$ cat src/rtl/conv_pkg.sv
// conv_pkg: shared widths, window types and FSM state encoding for conv_mac_sched.
package conv_pkg;

  localparam int unsigned PIX_W    = 4;
  localparam int unsigned COEF_W   = 5;
  localparam int unsigned PROD_W   = 10;
  localparam int unsigned ACC_W    = 14;
  localparam int unsigned NUM_TAPS = 9;
  localparam int unsigned TAP_W    = 4;

  // Requester identifiers; also the encoding of result_id and the round-robin pointer.
  localparam logic REQ_X = 1'b0;
  localparam logic REQ_Y = 1'b1;

  typedef logic [2:0][2:0][PIX_W-1:0]  pix_win_t;
  typedef logic [2:0][2:0][COEF_W-1:0] coef_win_t;

  typedef enum logic [1:0] {
    StIdle,
    StLoad,
    StCalc,
    StDone
  } state_e;

endpackage

$ cat src/rtl/conv_mac_sched_if.sv
// conv_mac_sched_if: request/window bus from the two requesters plus the result bus.
interface conv_mac_sched_if;
  import conv_pkg::*;

  logic             x_req;
  logic             y_req;
  pix_win_t         x_pixels;
  pix_win_t         y_pixels;
  coef_win_t        x_filter;
  coef_win_t        y_filter;
  logic             x_grant;
  logic             y_grant;
  logic             busy;
  logic [ACC_W-1:0] result;
  logic             result_valid;
  logic             result_id;

  // Requester side.
  modport master (
    output x_req, y_req, x_pixels, y_pixels, x_filter, y_filter,
    input  x_grant, y_grant, busy, result, result_valid, result_id
  );

  // Scheduler side.
  modport slave (
    input  x_req, y_req, x_pixels, y_pixels, x_filter, y_filter,
    output x_grant, y_grant, busy, result, result_valid, result_id
  );

endinterface

$ cat src/rtl/conv_rr_arb.sv
// conv_rr_arb: two-way round-robin pick. i_ptr is the last-served requester
// (0 = X, 1 = Y); on a tie the other one wins, a sole requester always wins.
module conv_rr_arb (
  input  logic i_x_req,
  input  logic i_y_req,
  input  logic i_ptr,
  output logic o_winner,
  output logic o_valid
);

  // Winner select: tie goes away from the pointer, otherwise whoever is asking.
  always_comb begin
    o_valid = i_x_req | i_y_req;
    if (i_x_req && i_y_req) begin
      o_winner = ~i_ptr;
    end else begin
      o_winner = i_y_req;
    end
  end

endmodule

$ cat src/rtl/n_bitmultiplier.sv
// n_bitmultiplier: unsigned N x N combinational multiplier with a 2N-bit product.
module n_bitmultiplier #(
  parameter int unsigned N = 5
) (
  input  logic [N-1:0]   i_a,
  input  logic [N-1:0]   i_b,
  output logic [2*N-1:0] o_p
);

  localparam int unsigned PW = 2 * N;

  // Full-width product, operands zero-extended so nothing is truncated.
  always_comb begin
    o_p = PW'(i_a) * PW'(i_b);
  end

endmodule

$ cat src/rtl/conv_mac_sched.sv
// conv_mac_sched: arbitrates two 3x3 convolution requesters onto one shared
// multiplier, one tap per cycle: IDLE -> LOAD -> CALC(9) -> DONE -> IDLE.
// Optional macro CONV_SHIFT_EN: result reports the accumulator shifted right by 2.
module conv_mac_sched
  import conv_pkg::*;
(
  input  logic             clk,
  input  logic             rst,
  conv_mac_sched_if.slave  bus
);

  state_e            r_state;
  state_e            w_state_next;
  logic              r_sel;
  logic              r_ptr;
  logic [TAP_W-1:0]  r_tap;
  logic [PIX_W-1:0]  r_pix  [NUM_TAPS];
  logic [COEF_W-1:0] r_coef [NUM_TAPS];
  logic [ACC_W-1:0]  r_acc;
  logic [ACC_W-1:0]  r_result;

  logic              w_winner;
  logic              w_win_valid;
  logic              w_last_tap;
  pix_win_t          w_pix_sel;
  coef_win_t         w_coef_sel;
  logic [PIX_W-1:0]  w_tap_pix;
  logic [COEF_W-1:0] w_tap_coef;
  logic [PROD_W-1:0] w_prod;
  logic [ACC_W-1:0]  w_acc_sum;
  logic [ACC_W-1:0]  w_result_next;

  conv_rr_arb u_arb (
    .i_x_req  (bus.x_req),
    .i_y_req  (bus.y_req),
    .i_ptr    (r_ptr),
    .o_winner (w_winner),
    .o_valid  (w_win_valid)
  );

  // Pixels are zero-extended to the coefficient width so one 5x5 multiplier serves both.
  n_bitmultiplier #(
    .N (COEF_W)
  ) u_mult (
    .i_a (COEF_W'(w_tap_pix)),
    .i_b (w_tap_coef),
    .o_p (w_prod)
  );

  assign w_last_tap = (r_tap == TAP_W'(NUM_TAPS - 1));
  assign w_acc_sum  = r_acc + ACC_W'(w_prod);

`ifdef CONV_SHIFT_EN
  assign w_result_next = w_acc_sum >> 2;
`else
  assign w_result_next = w_acc_sum;
`endif

  // Route the selected requester's window toward the capture registers.
  always_comb begin
    w_pix_sel  = (r_sel == REQ_Y) ? bus.y_pixels : bus.x_pixels;
    w_coef_sel = (r_sel == REQ_Y) ? bus.y_filter : bus.x_filter;
  end

  // Pick tap r_tap out of the captured row-major window.
  always_comb begin
    w_tap_pix  = '0;
    w_tap_coef = '0;
    for (int k = 0; k < NUM_TAPS; k++) begin
      if (r_tap == TAP_W'(k)) begin
        w_tap_pix  = r_pix[k];
        w_tap_coef = r_coef[k];
      end
    end
  end

  // State register.
  always_ff @(posedge clk or posedge rst) begin
    if (rst) begin
      r_state <= StIdle;
    end else begin
      r_state <= w_state_next;
    end
  end

  // Next-state and handshake/result outputs; requests only matter in IDLE.
  always_comb begin
    w_state_next     = r_state;
    bus.x_grant      = 1'b0;
    bus.y_grant      = 1'b0;
    bus.busy         = 1'b1;
    bus.result_valid = 1'b0;
    bus.result       = r_result;
    bus.result_id    = r_sel;
    unique case (r_state)
      StIdle: begin
        bus.busy = 1'b0;
        if (w_win_valid) begin
          w_state_next = StLoad;
        end
      end
      StLoad: begin
        bus.x_grant  = (r_sel == REQ_X);
        bus.y_grant  = (r_sel == REQ_Y);
        w_state_next = StCalc;
      end
      StCalc: begin
        if (w_last_tap) begin
          w_state_next = StDone;
        end
      end
      StDone: begin
        bus.result_valid = 1'b1;
        w_state_next     = StIdle;
      end
      default: w_state_next = StIdle;
    endcase
  end

  // Datapath: latch the winner, capture the window at the grant, accumulate taps.
  always_ff @(posedge clk or posedge rst) begin
    if (rst) begin
      r_sel    <= REQ_X;
      r_ptr    <= REQ_Y;
      r_tap    <= '0;
      r_acc    <= '0;
      r_result <= '0;
      for (int k = 0; k < NUM_TAPS; k++) begin
        r_pix[k]  <= '0;
        r_coef[k] <= '0;
      end
    end else begin
      unique case (r_state)
        StIdle: begin
          if (w_win_valid) begin
            r_sel <= w_winner;
          end
        end
        StLoad: begin
          for (int i = 0; i < 3; i++) begin
            for (int j = 0; j < 3; j++) begin
              r_pix[i*3+j]  <= w_pix_sel[i][j];
              r_coef[i*3+j] <= w_coef_sel[i][j];
            end
          end
          r_acc <= '0;
          r_tap <= '0;
          r_ptr <= r_sel;
        end
        StCalc: begin
          r_acc <= w_acc_sum;
          r_tap <= r_tap + TAP_W'(1);
          if (w_last_tap) begin
            r_result <= w_result_next;
          end
        end
        default: ;
      endcase
    end
  end

endmodule

$ cat src/flat_wrapper.sv
// flat-port wrapper written by rule: the top's interface ports become plain ports
module conv_mac_sched_flat import conv_pkg::*;
  (clk, rst, bus_x_req, bus_y_req, bus_x_pixels, bus_y_pixels, bus_x_filter, bus_y_filter, bus_x_grant, bus_y_grant, bus_busy, bus_result, bus_result_valid, bus_result_id);
  conv_mac_sched_if bus_i ();
  input  logic clk;
  input  logic rst;
  input wire logic [$bits(bus_i.x_req)-1:0] bus_x_req;
  input wire logic [$bits(bus_i.y_req)-1:0] bus_y_req;
  input wire logic [$bits(bus_i.x_pixels)-1:0] bus_x_pixels;
  input wire logic [$bits(bus_i.y_pixels)-1:0] bus_y_pixels;
  input wire logic [$bits(bus_i.x_filter)-1:0] bus_x_filter;
  input wire logic [$bits(bus_i.y_filter)-1:0] bus_y_filter;
  output wire logic [$bits(bus_i.x_grant)-1:0] bus_x_grant;
  output wire logic [$bits(bus_i.y_grant)-1:0] bus_y_grant;
  output wire logic [$bits(bus_i.busy)-1:0] bus_busy;
  output wire logic [$bits(bus_i.result)-1:0] bus_result;
  output wire logic [$bits(bus_i.result_valid)-1:0] bus_result_valid;
  output wire logic [$bits(bus_i.result_id)-1:0] bus_result_id;
  assign bus_i.x_req = bus_x_req;
  assign bus_i.y_req = bus_y_req;
  assign bus_i.x_pixels = bus_x_pixels;
  assign bus_i.y_pixels = bus_y_pixels;
  assign bus_i.x_filter = bus_x_filter;
  assign bus_i.y_filter = bus_y_filter;
  assign bus_x_grant = bus_i.x_grant;
  assign bus_y_grant = bus_i.y_grant;
  assign bus_busy = bus_i.busy;
  assign bus_result = bus_i.result;
  assign bus_result_valid = bus_i.result_valid;
  assign bus_result_id = bus_i.result_id;
  conv_mac_sched u_core (.clk(clk), .rst(rst), .bus(bus_i));
endmodule
$ cat config.mk
export PLATFORM = asap7
export DESIGN_NAME = conv_mac_sched_flat
export DESIGN_NICKNAME = d
export VERILOG_FILES = /design/src/rtl/conv_pkg.sv /design/src/rtl/conv_mac_sched_if.sv /design/src/rtl/conv_rr_arb.sv /design/src/rtl/n_bitmultiplier.sv /design/src/rtl/conv_mac_sched.sv /design/src/flat_wrapper.sv
export SDC_FILE = /design/constraint.sdc
export NUM_CORES = 1
export LEC_CHECK = 0
export BUFFER_PORTS_ARGS = -buffer_cell BUFx2_ASAP7_75t_R
export CORE_MARGIN = 2.5
export CORE_UTILIZATION = 54
export CORNER = TC
export DETAILED_ROUTE_END_ITERATION = 10
export PLACE_DENSITY = 0.79
export SETUP_SLACK_MARGIN = 40.0
export SYNTH_ARGS = -nofsm -noshare
export SYNTH_HDL_FRONTEND = slang
export SYNTH_SLANG_ARGS = --single-unit
$ cat constraint.sdc
# times in ps, capacitances in fF
create_clock -name clk -period 1260 [get_ports clk]
set_input_delay 252 -clock clk [delete_from_list [all_inputs] [get_ports clk]]
set_output_delay 252 -clock clk [all_outputs]
set_load 2 [all_outputs]
Yosys cells after proc, flatten, opt, wreduce, memory -nomap -nowiden
Index checks and enable logic that the tools add are counted.
{"block": "op_classes", "add_sub_neg": 2, "multipliers": 1, "eq_ne": 13, "muxes": 30, "bitwise": 3, "n_reduce_logical": 7}
{"operator": "2-to-1 mux 45 bit", "n": 1}
{"operator": "2-to-1 mux 5 bit", "n": 9}
{"operator": "2-to-1 mux 36 bit", "n": 1}
{"operator": "2-to-1 mux 4 bit", "n": 9}
{"operator": "case mux 14 bit (2 select lines)", "n": 1}
{"operator": "equality test 4 x 3 -> 1 bit (second input constant)", "n": 4}
{"operator": "adder 14 x 10 -> 14 bit", "n": 1}
{"operator": "multiplier 4 x 5 -> 9 bit", "n": 1}
{"operator": "equality test 4 x 2 -> 1 bit (second input constant)", "n": 2}
{"operator": "case mux 2 bit (4 select lines)", "n": 1}
{"operator": "case mux 4 bit (2 select lines)", "n": 1}
{"operator": "AND reduction 2 bit", "n": 3}
{"operator": "2-to-1 mux 1 bit", "n": 5}
{"operator": "adder 4 x 1 -> 4 bit (second input constant)", "n": 1}
{"operator": "equality test 2 bit (second input constant)", "n": 2}
{"operator": "equality test 4 x 1 -> 1 bit (second input constant)", "n": 1}
{"operator": "equality test 4 bit (second input constant)", "n": 1}
{"operator": "logical NOT 4 bit", "n": 1}
{"operator": "2-to-1 mux 2 bit", "n": 2}
{"operator": "equality test 2 x 1 -> 1 bit (second input constant)", "n": 1}
{"operator": "logical NOT 2 bit", "n": 1}
{"operator": "inequality test 2 x 1 -> 1 bit (second input constant)", "n": 1}
{"operator": "inequality test 2 bit (second input constant)", "n": 1}
{"operator": "NOT 1 bit", "n": 2}
{"operator": "3 further kinds", "n": 3}
{"block": "totals", "reg_bits": 117, "output_inout_bits": 19, "word_cells": 80}

Depth between registers and ports, before layout
Gate-level depths: netlist of the first run.
{"block": "depth", "depth_word": 13, "depth_mapped": 25, "ltp_nobuf": 22}

Hierarchy
Synthesis of the first run repeated with hierarchy kept, for this count alone.
{"block": "hier_totals", "hier_cells": 929, "hier_area_um2": 122.005}
{"module": "conv_mac_sched", "n_inst": 1, "cells_each": 814, "area_each_um2": 109.321, "seq_area_each_um2": 44.352}
{"module": "n_bitmultiplier", "n_inst": 1, "cells_each": 112, "area_each_um2": 12.422, "seq_area_each_um2": 0.000}
{"module": "conv_rr_arb", "n_inst": 1, "cells_each": 3, "area_each_um2": 0.262, "seq_area_each_um2": 0.000}

Worst setup path after synthesis of the first run
OpenSTA, ideal clock, no wires.
{"block": "synth_path", "kind": "reg-to-reg", "startpoint": "register u_core.r_tap[2]", "endpoint": "register u_core.r_acc[8]", "setup_time_ps": 8.6, "t_arrival_ps": 856.1, "required_time_ps": 1251.4, "path_slack_ps": 395.3, "path_stages_with_launch": 20, "n_path_buf": 1, "synth_period_minus_slack_ps": 864.7, "cell_sequence": "DFFASRHQNx1 -> NAND2x1 -> NOR2x1 -> AO22x1 -> OR4x1 -> BUFx6f -> AND2x2 -> XNOR2x2 -> XNOR2x2 -> FAx1 -> FAx1 -> MAJx2 -> AOI211x1 -> AO221x1 -> AO32x1 -> AND2x2 -> FAx1 -> AND2x2 -> AO21x1 -> AO21x1"}
{"block": "synth_via", "elab_chain_len": 13, "elab_cells_between_ends": 30}
{"item": "start, declared", "line": "conv_mac_sched.sv:16", "source": "logic [TAP_W-1:0] r_tap;"}
{"item": "start signal, assigned", "line": "conv_mac_sched.sv:152", "source": "r_tap <= r_tap + TAP_W'(1);"}
{"item": "logical NOT 4 bit", "line": "conv_mac_sched.sv:70", "source": "if (r_tap == TAP_W'(k)) begin"}
{"item": "2-to-1 mux 4 bit / 2-to-1 mux 5 bit (equally long branches) (9 in series)", "line": "conv_mac_sched.sv:70"}
{"item": "multiplier 4 x 5 -> 9 bit (*)", "line": "n_bitmultiplier.sv:14", "source": "o_p = PW'(i_a) * PW'(i_b);"}
{"item": "adder 14 x 10 -> 14 bit (*)", "line": "conv_mac_sched.sv:51", "source": "assign w_acc_sum = r_acc + ACC_W'(w_prod);"}
{"item": "net u_core.w_acc_sum[8]", "line": "conv_mac_sched.sv:30", "source": "logic [ACC_W-1:0] w_acc_sum;"}
{"item": "case mux 14 bit (2 select lines) (*)", "line": "conv_mac_sched.sv:133", "source": "unique case (r_state)"}
{"item": "end signal, assigned", "line": "conv_mac_sched.sv:151", "source": "r_acc <= w_acc_sum;"}
{"item": "end, declared", "line": "conv_mac_sched.sv:19", "source": "logic [ACC_W-1:0] r_acc;"}
Mark *: on every way through the listed nets, which the timed path passes. The rest lies on a longest branch.
A chain may end at the register's enable or synchronous reset.

Worst setup path after layout of the first run
{"block": "layout_path", "startpoint": "register u_core.r_tap[1]", "endpoint": "register u_core.r_acc[8]"}
The elaborated chain is that of the path after synthesis.

==> results of run 1 <==
per-layer routing:
metal / wire [µm] / up-vias
M1: - / 3783
M2: 977 / 5312
M3: 1440 / 717
M4: 406 / 140
M5: 218 / 0
M6: 0 / 0
M7: 0 / -
kinds of logic (layout without fill, tap and decap cells):
family                   after synthesis  after routing  share of synthesized area, %
buffers and inverters                206            358                          9.22
AO/OA/AOI/OAI                        335            335                          30.5
other                                  1            117                        0.0339
XOR/XNOR                              20             20                          2.52
flip-flops                           117            117                          34.3
adder cells (fa/ha/maj)               18             18                          2.45
AND/OR/NAND/NOR                      293            293                          21.0
state kept, by name, summed over array words and instances, names as in the netlist:
name and flops:
u_core.bus.result 14, u_core.bus.result_id 1, u_core.r_acc 14, u_core.r_coef 45, u_core.r_pix 36, u_core.r_ptr 1
u_core.r_state 2, u_core.r_tap 4
final cells by class:
type                            instances  share of cell area [%]
Multi-Input combinational cell        666                    48.4
Sequential cell                       117                    29.4
Timing Repair Buffer                  189                    9.27
Inverter                              138                    4.11
Tie cell                              117                    3.40
Clock buffer                           22                    2.72
Tap cell                              112                    2.17
Clock inverter                          9                   0.561
worst paths after layout:
check,to,slack (ps)
setup reg to reg,u_core.r_acc[8],205
hold reg to reg,u_core.r_pix[24],58
setup / recovery,u_core.r_acc[8],205
hold / removal,u_core.r_pix[24],58
min in group asynchronous,u_core.r_coef[10],190
max in group asynchronous,u_core.r_acc[0],889
cell usage in the layout, fill, tap and decap left out, drive strengths merged, types with 7 or more instances in the layout:
| cell type | Yosys | routed |
|---|---|---|
| DFFASRHQN | 117 | 117 |
| OR4 | 17 | 17 |
| FA | 11 | 11 |
| TIEHI | 1 | 117 |
| OAI21 | 20 | 20 |
| AO21 | 59 | 59 |
| AND2 | 34 | 34 |
| INV | 138 | 147 |
| OA21 | 19 | 19 |
| OR3 | 40 | 40 |
| BUF | 68 | 211 |
| AOI21 | 94 | 94 |
| XNOR2 | 17 | 17 |
| AND3 | 24 | 24 |
| OR2 | 24 | 24 |
| OA211 | 92 | 92 |
| NAND2 | 115 | 115 |
| MAJ | 7 | 7 |
| AO221 | 8 | 8 |
| NOR2 | 18 | 18 |
per-stage QoR:
| stage | worst slack [ps] | hold WS (ps) | std cells | utilization, % |
|---|---|---|---|---|
| after floorplan | 395 | 54.6 | 1106 | - |
| after global placement | 242 | 57.2 | 1339 | 62.6 |
| after detailed placement | 225 | 57.8 | 1339 | 62.6 |
| after CTS | 221 | 57.5 | 1370 | 64.8 |
| after global routing | 177 | 58.4 | 1370 | 64.8 |
| final | 205 | 57.8 | 1370 | 64.8 |
critical path, stage by stage, from the launching register on:
cell	delay (ps)
DFFASRHQNx1	138
NAND2x1	87
NOR2x1	34
AO22x1	33
OR4x1	58
AND2x2	35
XNOR2x2	29
XNOR2x2	37
FAx1	119
FAx1	144
MAJx2	52
AOI211x1	15
AO221x1	37
AO32x1	41
AND2x2	28
FAx1	65
AND2x2	33
AO21x1	23
AO21x1	21
==> run metrics, run 1 <==
Clock Sinks 117; Die Ht 20.5 µm; CP arrival 1129 ps; Post-synth top flop DFFASRHQNx1; fin area 151 µm²; post-DP HPWL 2.42 mm; M4 usage 4.32%; site row count 56; total grt overflow 0; setup TNS 0 ps; status finished clean; max-slew violation count 0; Ant. Diodes 0; Async S/R FF share, synth 100%; postcts setup bufs 0; initial drt markers 375; GRT Overall Usage 8.72%; Max Fanout on Critical Path 28; top post-synthesis cells by area DFFASRHQNx1 (34%), AOI21x1 (8.5%), OA211x2 (8.3%); worst-margin pin slew 266 ps; Global Route M2 Usage 17.5%; number of global-route vias before repair 9034; CP endpoint kind flop; fill cell total of the finished layout 1334; Starting Density 55.5%; Ports 185; clk buf depth 2; Ys Warns 1; r2r startpoint u_core.r_tap[1]; Synth cell types 50; area of the core 233 µm²; Worst-Skew Late Latency 84 ps; syn avg cell area 0.130 µm²; number of max-cap violations 0; DR vias 9952; DRC viols 0; WL/cell 2.22 µm; vias per cell 7.26; nets@finish 1423; synthesized area 129 µm²; residual antenna-violating net count after detailed routing 0; top-area cell type share of the netlist area 34.3%; final setup violation count 0; M3 global-route usage 17.0%; PortBufs 184; top-count cell post-synth INVx1; CP startpoint u_core.r_tap[1]; largest area contributor in the netlist DFFASRHQNx1; Slew Limit Headroom 17.0%; clock-pin slew on the worst setup and hold paths 14 ps; Placed Area 146 µm²; cell count after synthesis 990; CTS tree built; share of cells above drive strength 1 35.1%; first-pass GRT wire length 4.71 mm; Worst setup SP type flop; GRT Max-Usage Layer M2; multi-input logic area 72.9 µm²; CTS Buf Count 17; clock period minus worst slack 1055 ps; CP Class flop to flop; Die X 20.5 µm; pin count of the biggest net entering global routing 90; cts hold-fix bufs 0; Register Area 44.4 µm²; clock skew 5.92 ps; H-tree depth 4; Worst EP required 1334 ps; Commonest cells post-synth INVx1 (135), DFFASRHQNx1 (117), NAND2x1 (115); Hold Path Class flop to flop; post-cts resize count 0; worst hold stages 1; RSZ-0062 raised after global routing false; Area Growth Syn to Fin 16.7%; Final Wtd Congestion 0.587; maximum clock rate 948 MHz; Routed WL 3.05 mm; Detailed Routing Iterations Pass 1 4; synthesized flop and latch total 117; final hold violation count 0; Root Driver BUFx4; Reg2Reg Depth 18; die footprint 419 µm²; period utilization 83.7%; worst hold path startpoint u_core.r_pix[24]; register area share after synthesis 34.3%
Power of run 1 is left out: the tool's default activity adds up to more than one toggle a clock period on the data nets, which glitch-free logic cannot reach.
==> run 2, diff against run 1 <==
- ABC_AREA: default -> 1
- clock period: 1260 -> 991 ps (I/O delays scaled with it)
==> run metrics, run 2 <==
RSZ-0062 raised after global routing false; Reg with most FFs u_core.r_coef; Final Wtd Congestion 0.599 (+2.0%); Detailed Routing Iterations Pass 1 4 (unchanged); DRC viols 0 (unchanged); clock-pin slew on the worst setup and hold paths 15 ps (about the same); clk buf depth 2 (unchanged); vias per cell 7.11 (-2.2%); setup TNS 0 ps (unchanged); Hold WS 59.2 ps (+1.48 ps); Ant. Diodes 0 (unchanged); worst-margin pin slew 341 ps (+75.5 ps); Routed WL 3.02 mm (-0.99%); first-pass GRT wire length 4.61 mm (-2.2%); Ports 185 (unchanged); CP peak stage delay 120 ps (-23 ps); Placed Area 143 µm² (-2.0%); CP Class flop to flop; GRT Overall Usage 8.82% (+0.11 points); CP endpoint kind flop; die footprint 408 µm² (-2.6%); Starting Density 55.6% (about the same); synthesized flop and latch total 117 (unchanged); maximum clock rate 1110 MHz (+17%); Root Driver BUFx4; Die X 20.2 µm (-1.3%); Top delay family on crit path simple AND/OR/NAND/NOR gates; nets@finish 1359 (-4.5%); failing checks slew limit; M3 global-route usage 16.0% (-1.0 points); Pint 597 µW; Gate power share 63.8%; pin count of the biggest net entering global routing 118 (+31%); leading cell type in the layout, fill and taps excluded BUFx2; fin area 149 µm² (-1.2%); most used cell, CP NAND2x1; number of global-route vias before repair 8810 (-2.5%); period utilization 91.1% (+7.4 points); top-count cell post-synth NOR2x1; clock skew 7.20 ps (+1.28 ps); CTS tree built; number of max-cap violations 0 (unchanged); post-DP HPWL 2.39 mm (-1.4%); H-tree depth 4 (unchanged); Util after Layout 66.3% (+1.6 points); total grt overflow 0 (unchanged); Commonest cells post-synth NOR2x1 (166), INVx1 (123), DFFASRHQNx1 (117); Async S/R FF share, synth 100% (unchanged); Global Route M2 Usage 17.4% (-0.11 points); final setup violation count 0 (unchanged); Worst EP required 1055 ps (-279 ps); Slew Limit Headroom -6.60% (-24 points); commonest non-fill, non-tap cells in the layout BUFx2 (184), NOR2x1 (165), INVx1 (122), DFFASRHQNx1 (117), TIEHIx1 (117); DR vias 9274 (-6.8%); crit path buf inv count 1 (+1); Sw Ratio 50.3%; GRT Max-Usage Layer M2; share of cells above drive strength 1 25.3% (-9.9 points); Die Ht 20.2 µm (-1.3%); area of the core 225 µm² (-3.5%); CP arrival 967 ps (-162 ps); Max Fanout on Critical Path 11 (-61%); worst vdd ir 4.09 mV; Worst-Skew Late Latency 86 ps (+2 ps); Worst setup SP type flop; NetSw 604 µW; fill cell total of the finished layout 1179 (-12%); CTS Buf Count 17 (unchanged); Ys Warns 1 (unchanged); clock period minus worst slack 903 ps (-151 ps); top post-synthesis cells by area DFFASRHQNx1 (36%), NOR2x1 (12%), AO221x1 (9.5%); M4 usage 4.67% (+0.35 points); largest area contributor in the netlist DFFASRHQNx1; WL/cell 2.31 µm (+3.9%); register area share after synthesis 35.6% (+1.2 points); Top Registers u_core.r_coef (45), u_core.r_pix (36); Clock Sinks 117 (unchanged); syn avg cell area 0.139 µm² (+6.2%); max-slew violation count 20 (+20); PortBufs 184 (unchanged); Seq pwr share 23.1%; Leak 0.100 µW; max reg flops 45 (unchanged); clock power share 13.1%; top-area cell type share of the netlist area 35.6% (+1.2 points); slowest CP cell FAx1; Synth cell types 38 (-24%); site row count 55 (-1.8%); residual antenna-violating net count after detailed routing 0 (unchanged); cell count after synthesis 900 (-9.1%); final hold violation count 0 (unchanged); Post-synth top flop DFFASRHQNx1; initial drt markers 375 (unchanged); Hold Path Class flop to flop; status finished with violations; Pwr Density 8060 mW/mm²; synthesized area 125 µm² (-3.4%); Area Growth Syn to Fin 19.4%
[run 2: final timing paths]
check	startpoint	endpoint	slack, ps	cells past startpoint
hold reg to reg	u_core.bus.result_id	u_core.bus.result_id	59	1
min in group asynchronous	rst	u_core.bus.result[3]	139	3
setup reg to reg	u_core.r_tap[1]	u_core.bus.result[9]	88	25
max in group asynchronous	rst	u_core.r_coef[32]	708	4
hold / removal	u_core.bus.result_id	u_core.bus.result_id	59	1
setup / recovery	u_core.r_tap[1]	u_core.bus.result[9]	88	25
[run 2: layout make-up]
type | count | area (µm²) | share of cell area [%]
inverters | 130 | 5.89 | 3.95
well taps | 110 | 3.21 | 2.15
clock inverters | 12 | 1.34 | 0.901
clock buffers | 20 | 3.95 | 2.65
tie cells | 117 | 5.12 | 3.44
flip-flops and latches | 117 | 44.4 | 29.8
multi-input cells | 606 | 70.4 | 47.3
repair buffers | 193 | 14.7 | 9.85
[run 2: layer usage]
metal  vias up  wire length [µm]
M1        3463                 -
M2        4985               949
M3         678              1340
M4         146               429
M5           2               294
M6           0                 0
M7           -                 0
[run 2: through the flow]
stage          cells  power (µW)  setup WS, ps
2_1_floorplan   1016         954           203
3_3_place_gp    1269        1030          78.1
3_5_place_dp    1269        1030          58.0
4_1_cts         1301        1190          52.1
5_1_grt         1305        1250          52.2
6_report        1305        1200          87.7
[run 2: cell families (layout without fill, tap and decap cells)]
group / count (synthesis) / in the layout / synth area share, %
buffers and inverters: 176 / 355 / 8.01
and+or+nand+nor: 361 / 361 / 30.5
xor gates and xnor gates: 12 / 12 / 1.54
AOI/OAI and AO/OA: 222 / 222 / 22.6
other: 1 / 117 / 0.0351
adders and majority gates: 11 / 11 / 1.80
DFF: 117 / 117 / 35.6
[run 2: timing repair]
item | CTS | global route
hold endpoints to repair | 0 | 0
hold buffers | 0 | 0
endpoints found under the setup margin | 0 | 6
setup buffers | 0 | 3
resized for setup | 0 | 1
[run 2: worst register-to-register path: cells and delay by family (launching register included)]
family                   cells  stage delay (ps)
XOR/XNOR                     3              125
adder cells (fa/ha/maj)      2              148
AND/OR/NAND/NOR             13              363
buffers and inverters        1               18
AO/OA/AOI/OAI                6              127
flip-flops                   1              103
[run 2: power groups by stage]
stage | Combinational [µW] | Sequential (µW) | Clock [µW]
2_1_floorplan | 693 | 261 | 0
3_3_place_gp | 746 | 279 | 0
3_5_place_dp | 750 | 279 | 0
4_1_cts | 751 | 277 | 158
5_1_grt | 803 | 280 | 163
6_report | 766 | 277 | 157
No activity file was read; power rests on OpenSTA's default activity.
==> run 3, diff against run 2 <==
- CORE_UTILIZATION: 54 -> 52
- PLACE_DENSITY: 0.79 -> 0.8
- REMOVE_ABC_BUFFERS: default -> 1
- clock period: 991 -> 750 ps (I/O delays scaled with it)
==> run metrics, run 3 (same netlist as run 2, synthesis figures left out) <==
status finished clean; Area Growth Syn to Fin 27.1%; worst-margin pin slew 307 ps (-33.8 ps); WL/cell 2.27 µm (-1.8%); final hold violation count 0 (unchanged); first-pass GRT wire length 4.79 mm (+4.0%); DRC viols 0 (unchanged); Hold Path Class flop to flop; Final WS setup 9.40 ps (-78.3 ps); nets@finish 1443 (+6.2%); Die X 20.5 µm (+1.4%); clock skew 12.2 ps (+4.99 ps); total grt overflow 0 (unchanged); Root Driver BUFx4; PortBufs 184 (unchanged); CTS tree built; clock period minus worst slack 741 ps (-163 ps); clk buf depth 2 (unchanged); Detailed Routing Iterations Pass 1 5 (+1); pre-CTS setup slack -38.7 ps (-96.7 ps); vias per cell 6.93 (-2.4%); Reg with most FFs u_core.r_coef; area of the core 234 µm² (+4.0%); CP endpoint kind flop; Worst-Skew Late Latency 90 ps (+4 ps); Ant. Diodes 0 (unchanged); fill cell total of the finished layout 1127 (-4.4%); Ports 185 (unchanged); Die Ht 20.5 µm (+1.4%); CTS Buf Count 17 (unchanged); DR vias 9643 (+4.0%); share of cells above drive strength 1 31.4% (+6.2 points); Slew Limit Headroom 3.96% (+11 points); Pwr Density 11300 mW/mm² (+40%); die footprint 420 µm² (+2.9%); placed cell count 1321 (+4.1%); Worst setup SP type flop; Reg2Reg Depth 25 (unchanged); Worst EP required 819 ps (-236 ps); residual antenna-violating net count after detailed routing 0 (unchanged); Clock Sinks 117 (unchanged); site row count 56 (+1.8%); post-DP HPWL 2.49 mm (+4.1%); CP Class flop to flop; number of global-route vias before repair 9161 (+4.0%); commonest non-fill, non-tap cells in the layout BUFx2 (184), NOR2x1 (161), INVx1 (119), DFFASRHQNx1 (117), TIEHIx1 (117); Max Fanout on Critical Path 7 (-4); clock-pin slew on the worst setup and hold paths 15 ps (about the same); Leak 0.117 µW (+17%); Routed WL 3.16 mm (+4.7%); Layout Cells excl Fill 1391 (+6.6%); maximum clock rate 1350 MHz (+22%); Final Wtd Congestion 0.590 (-1.5%); number of max-cap violations 0 (unchanged); Top Registers u_core.r_coef (45), u_core.r_pix (36); worst hold stages 1 (unchanged); RSZ-0062 raised after global routing true; GRT Overall Usage 9.01% (+0.19 points); max-slew violation count 0 (-100%); initial drt markers 362 (-3.5%); leading cell type in the layout, fill and taps excluded BUFx2; Hold WS 59.1 ps (-0.108 ps); max reg flops 45 (unchanged); H-tree depth 4 (unchanged); CP arrival 810 ps (-157 ps); multi-input logic area 71.6 µm² (+1.7%); period utilization 98.7% (+7.6 points); Starting Density 53.4% (-2.1 points); worst vdd ir 5.41 mV (+32%); Register Area 44.4 µm² (unchanged); final setup violation count 0 (unchanged); pin count of the biggest net entering global routing 83 (-30%)
-- run 3: cell count changes in the layout (fill, tap and decap cells not counted), moves of 4 or more --
cell,change
NAND2x1,-4
BUFx6f,+19
NAND2x2,+4
BUFx3,+66
INVx3,-6
INVx5,+5
NOR2x2,+4
NOR2x1,-4
-- run 3: final cells by class --
cell class                 count  share of cell area (%)
clock buffer                  21                    2.60
clock inverter                11                   0.828
inverter                     130                    3.79
multi-input combinational    606                    45.2
sequential                   117                    28.0
tap                          112                    2.06
tie                          117                    3.23
timing repair buffer         277                    14.4
-- run 3: layer usage --
metal | GRT usage, % | routed length (µm)
M7 | 0 | 0
M5 | 4.34 | 250
M4 | 5.72 | 489
M3 | 17.6 | 1490
M2 | 16.7 | 928
M6 | 0 | 0
-- run 3: worst max-delay path, stage by stage (launching register included) --
cell and delay [ps]:
DFFASRHQNx1 59, BUFx6f 27, BUFx3 22, NAND2x2 11
BUFx6f 20, OR3x1 35, NAND3x1 24, NOR2x1 20
NOR2x1 19, FAx1 51, INVx1 21, FAx1 53
INVx1 23, FAx1 42, FAx1 53, BUFx3 30
AND2x4 23, BUFx3 20, INVx2 9, AO31x2 23
NOR2x1 13, AOI21x1 20, FAx1 23, XNOR2x2 36
AND3x1 24, AO21x1 17
-- run 3: report_power, final --
part | internal, µW | switching, µW
Sequential | 287 | 69.4
Clock | 122 | 90.2
Combinational | 520 | 696
Total | 930 | 856
-- run 3: worst paths after layout --
check,start,slack [ps],endpoint
worst max-delay path,u_core.r_tap[0],9,u_core.bus.result[9]
max in group asynchronous,rst,486,u_core.r_coef[25]
min in group asynchronous,rst,89,u_core.r_acc[12]
worst min-delay path,u_core.bus.result_id,59,u_core.bus.result_id
worst min register to register,u_core.bus.result_id,59,u_core.bus.result_id
worst max register to register,u_core.r_tap[0],9,u_core.bus.result[9]
-- run 3: timing repair --
| item | 4_1_cts | 5_1_grt |
|---|---|---|
| pin swaps | 29 | 27 |
| gates cloned | 1 | 0 |
| setup buffers | 23 | 14 |
| hold buffers | 0 | 0 |
| setup endpoints to repair | 19 | 18 |
| gates resized for setup | 17 | 8 |
-- run 3: through the flow --
step                      total power [µW]  TNS [ps]  area [µm²]  util, %
final                                 1790         0         159     67.9
after global routing                  1850     -84.9         159     67.9
after global placement                1440     -30.3         148     63.5
after CTS                             1720         0         157     67.1
after detailed placement              1450      -218         148     63.5
after floorplan                       1240     -1399         126        -
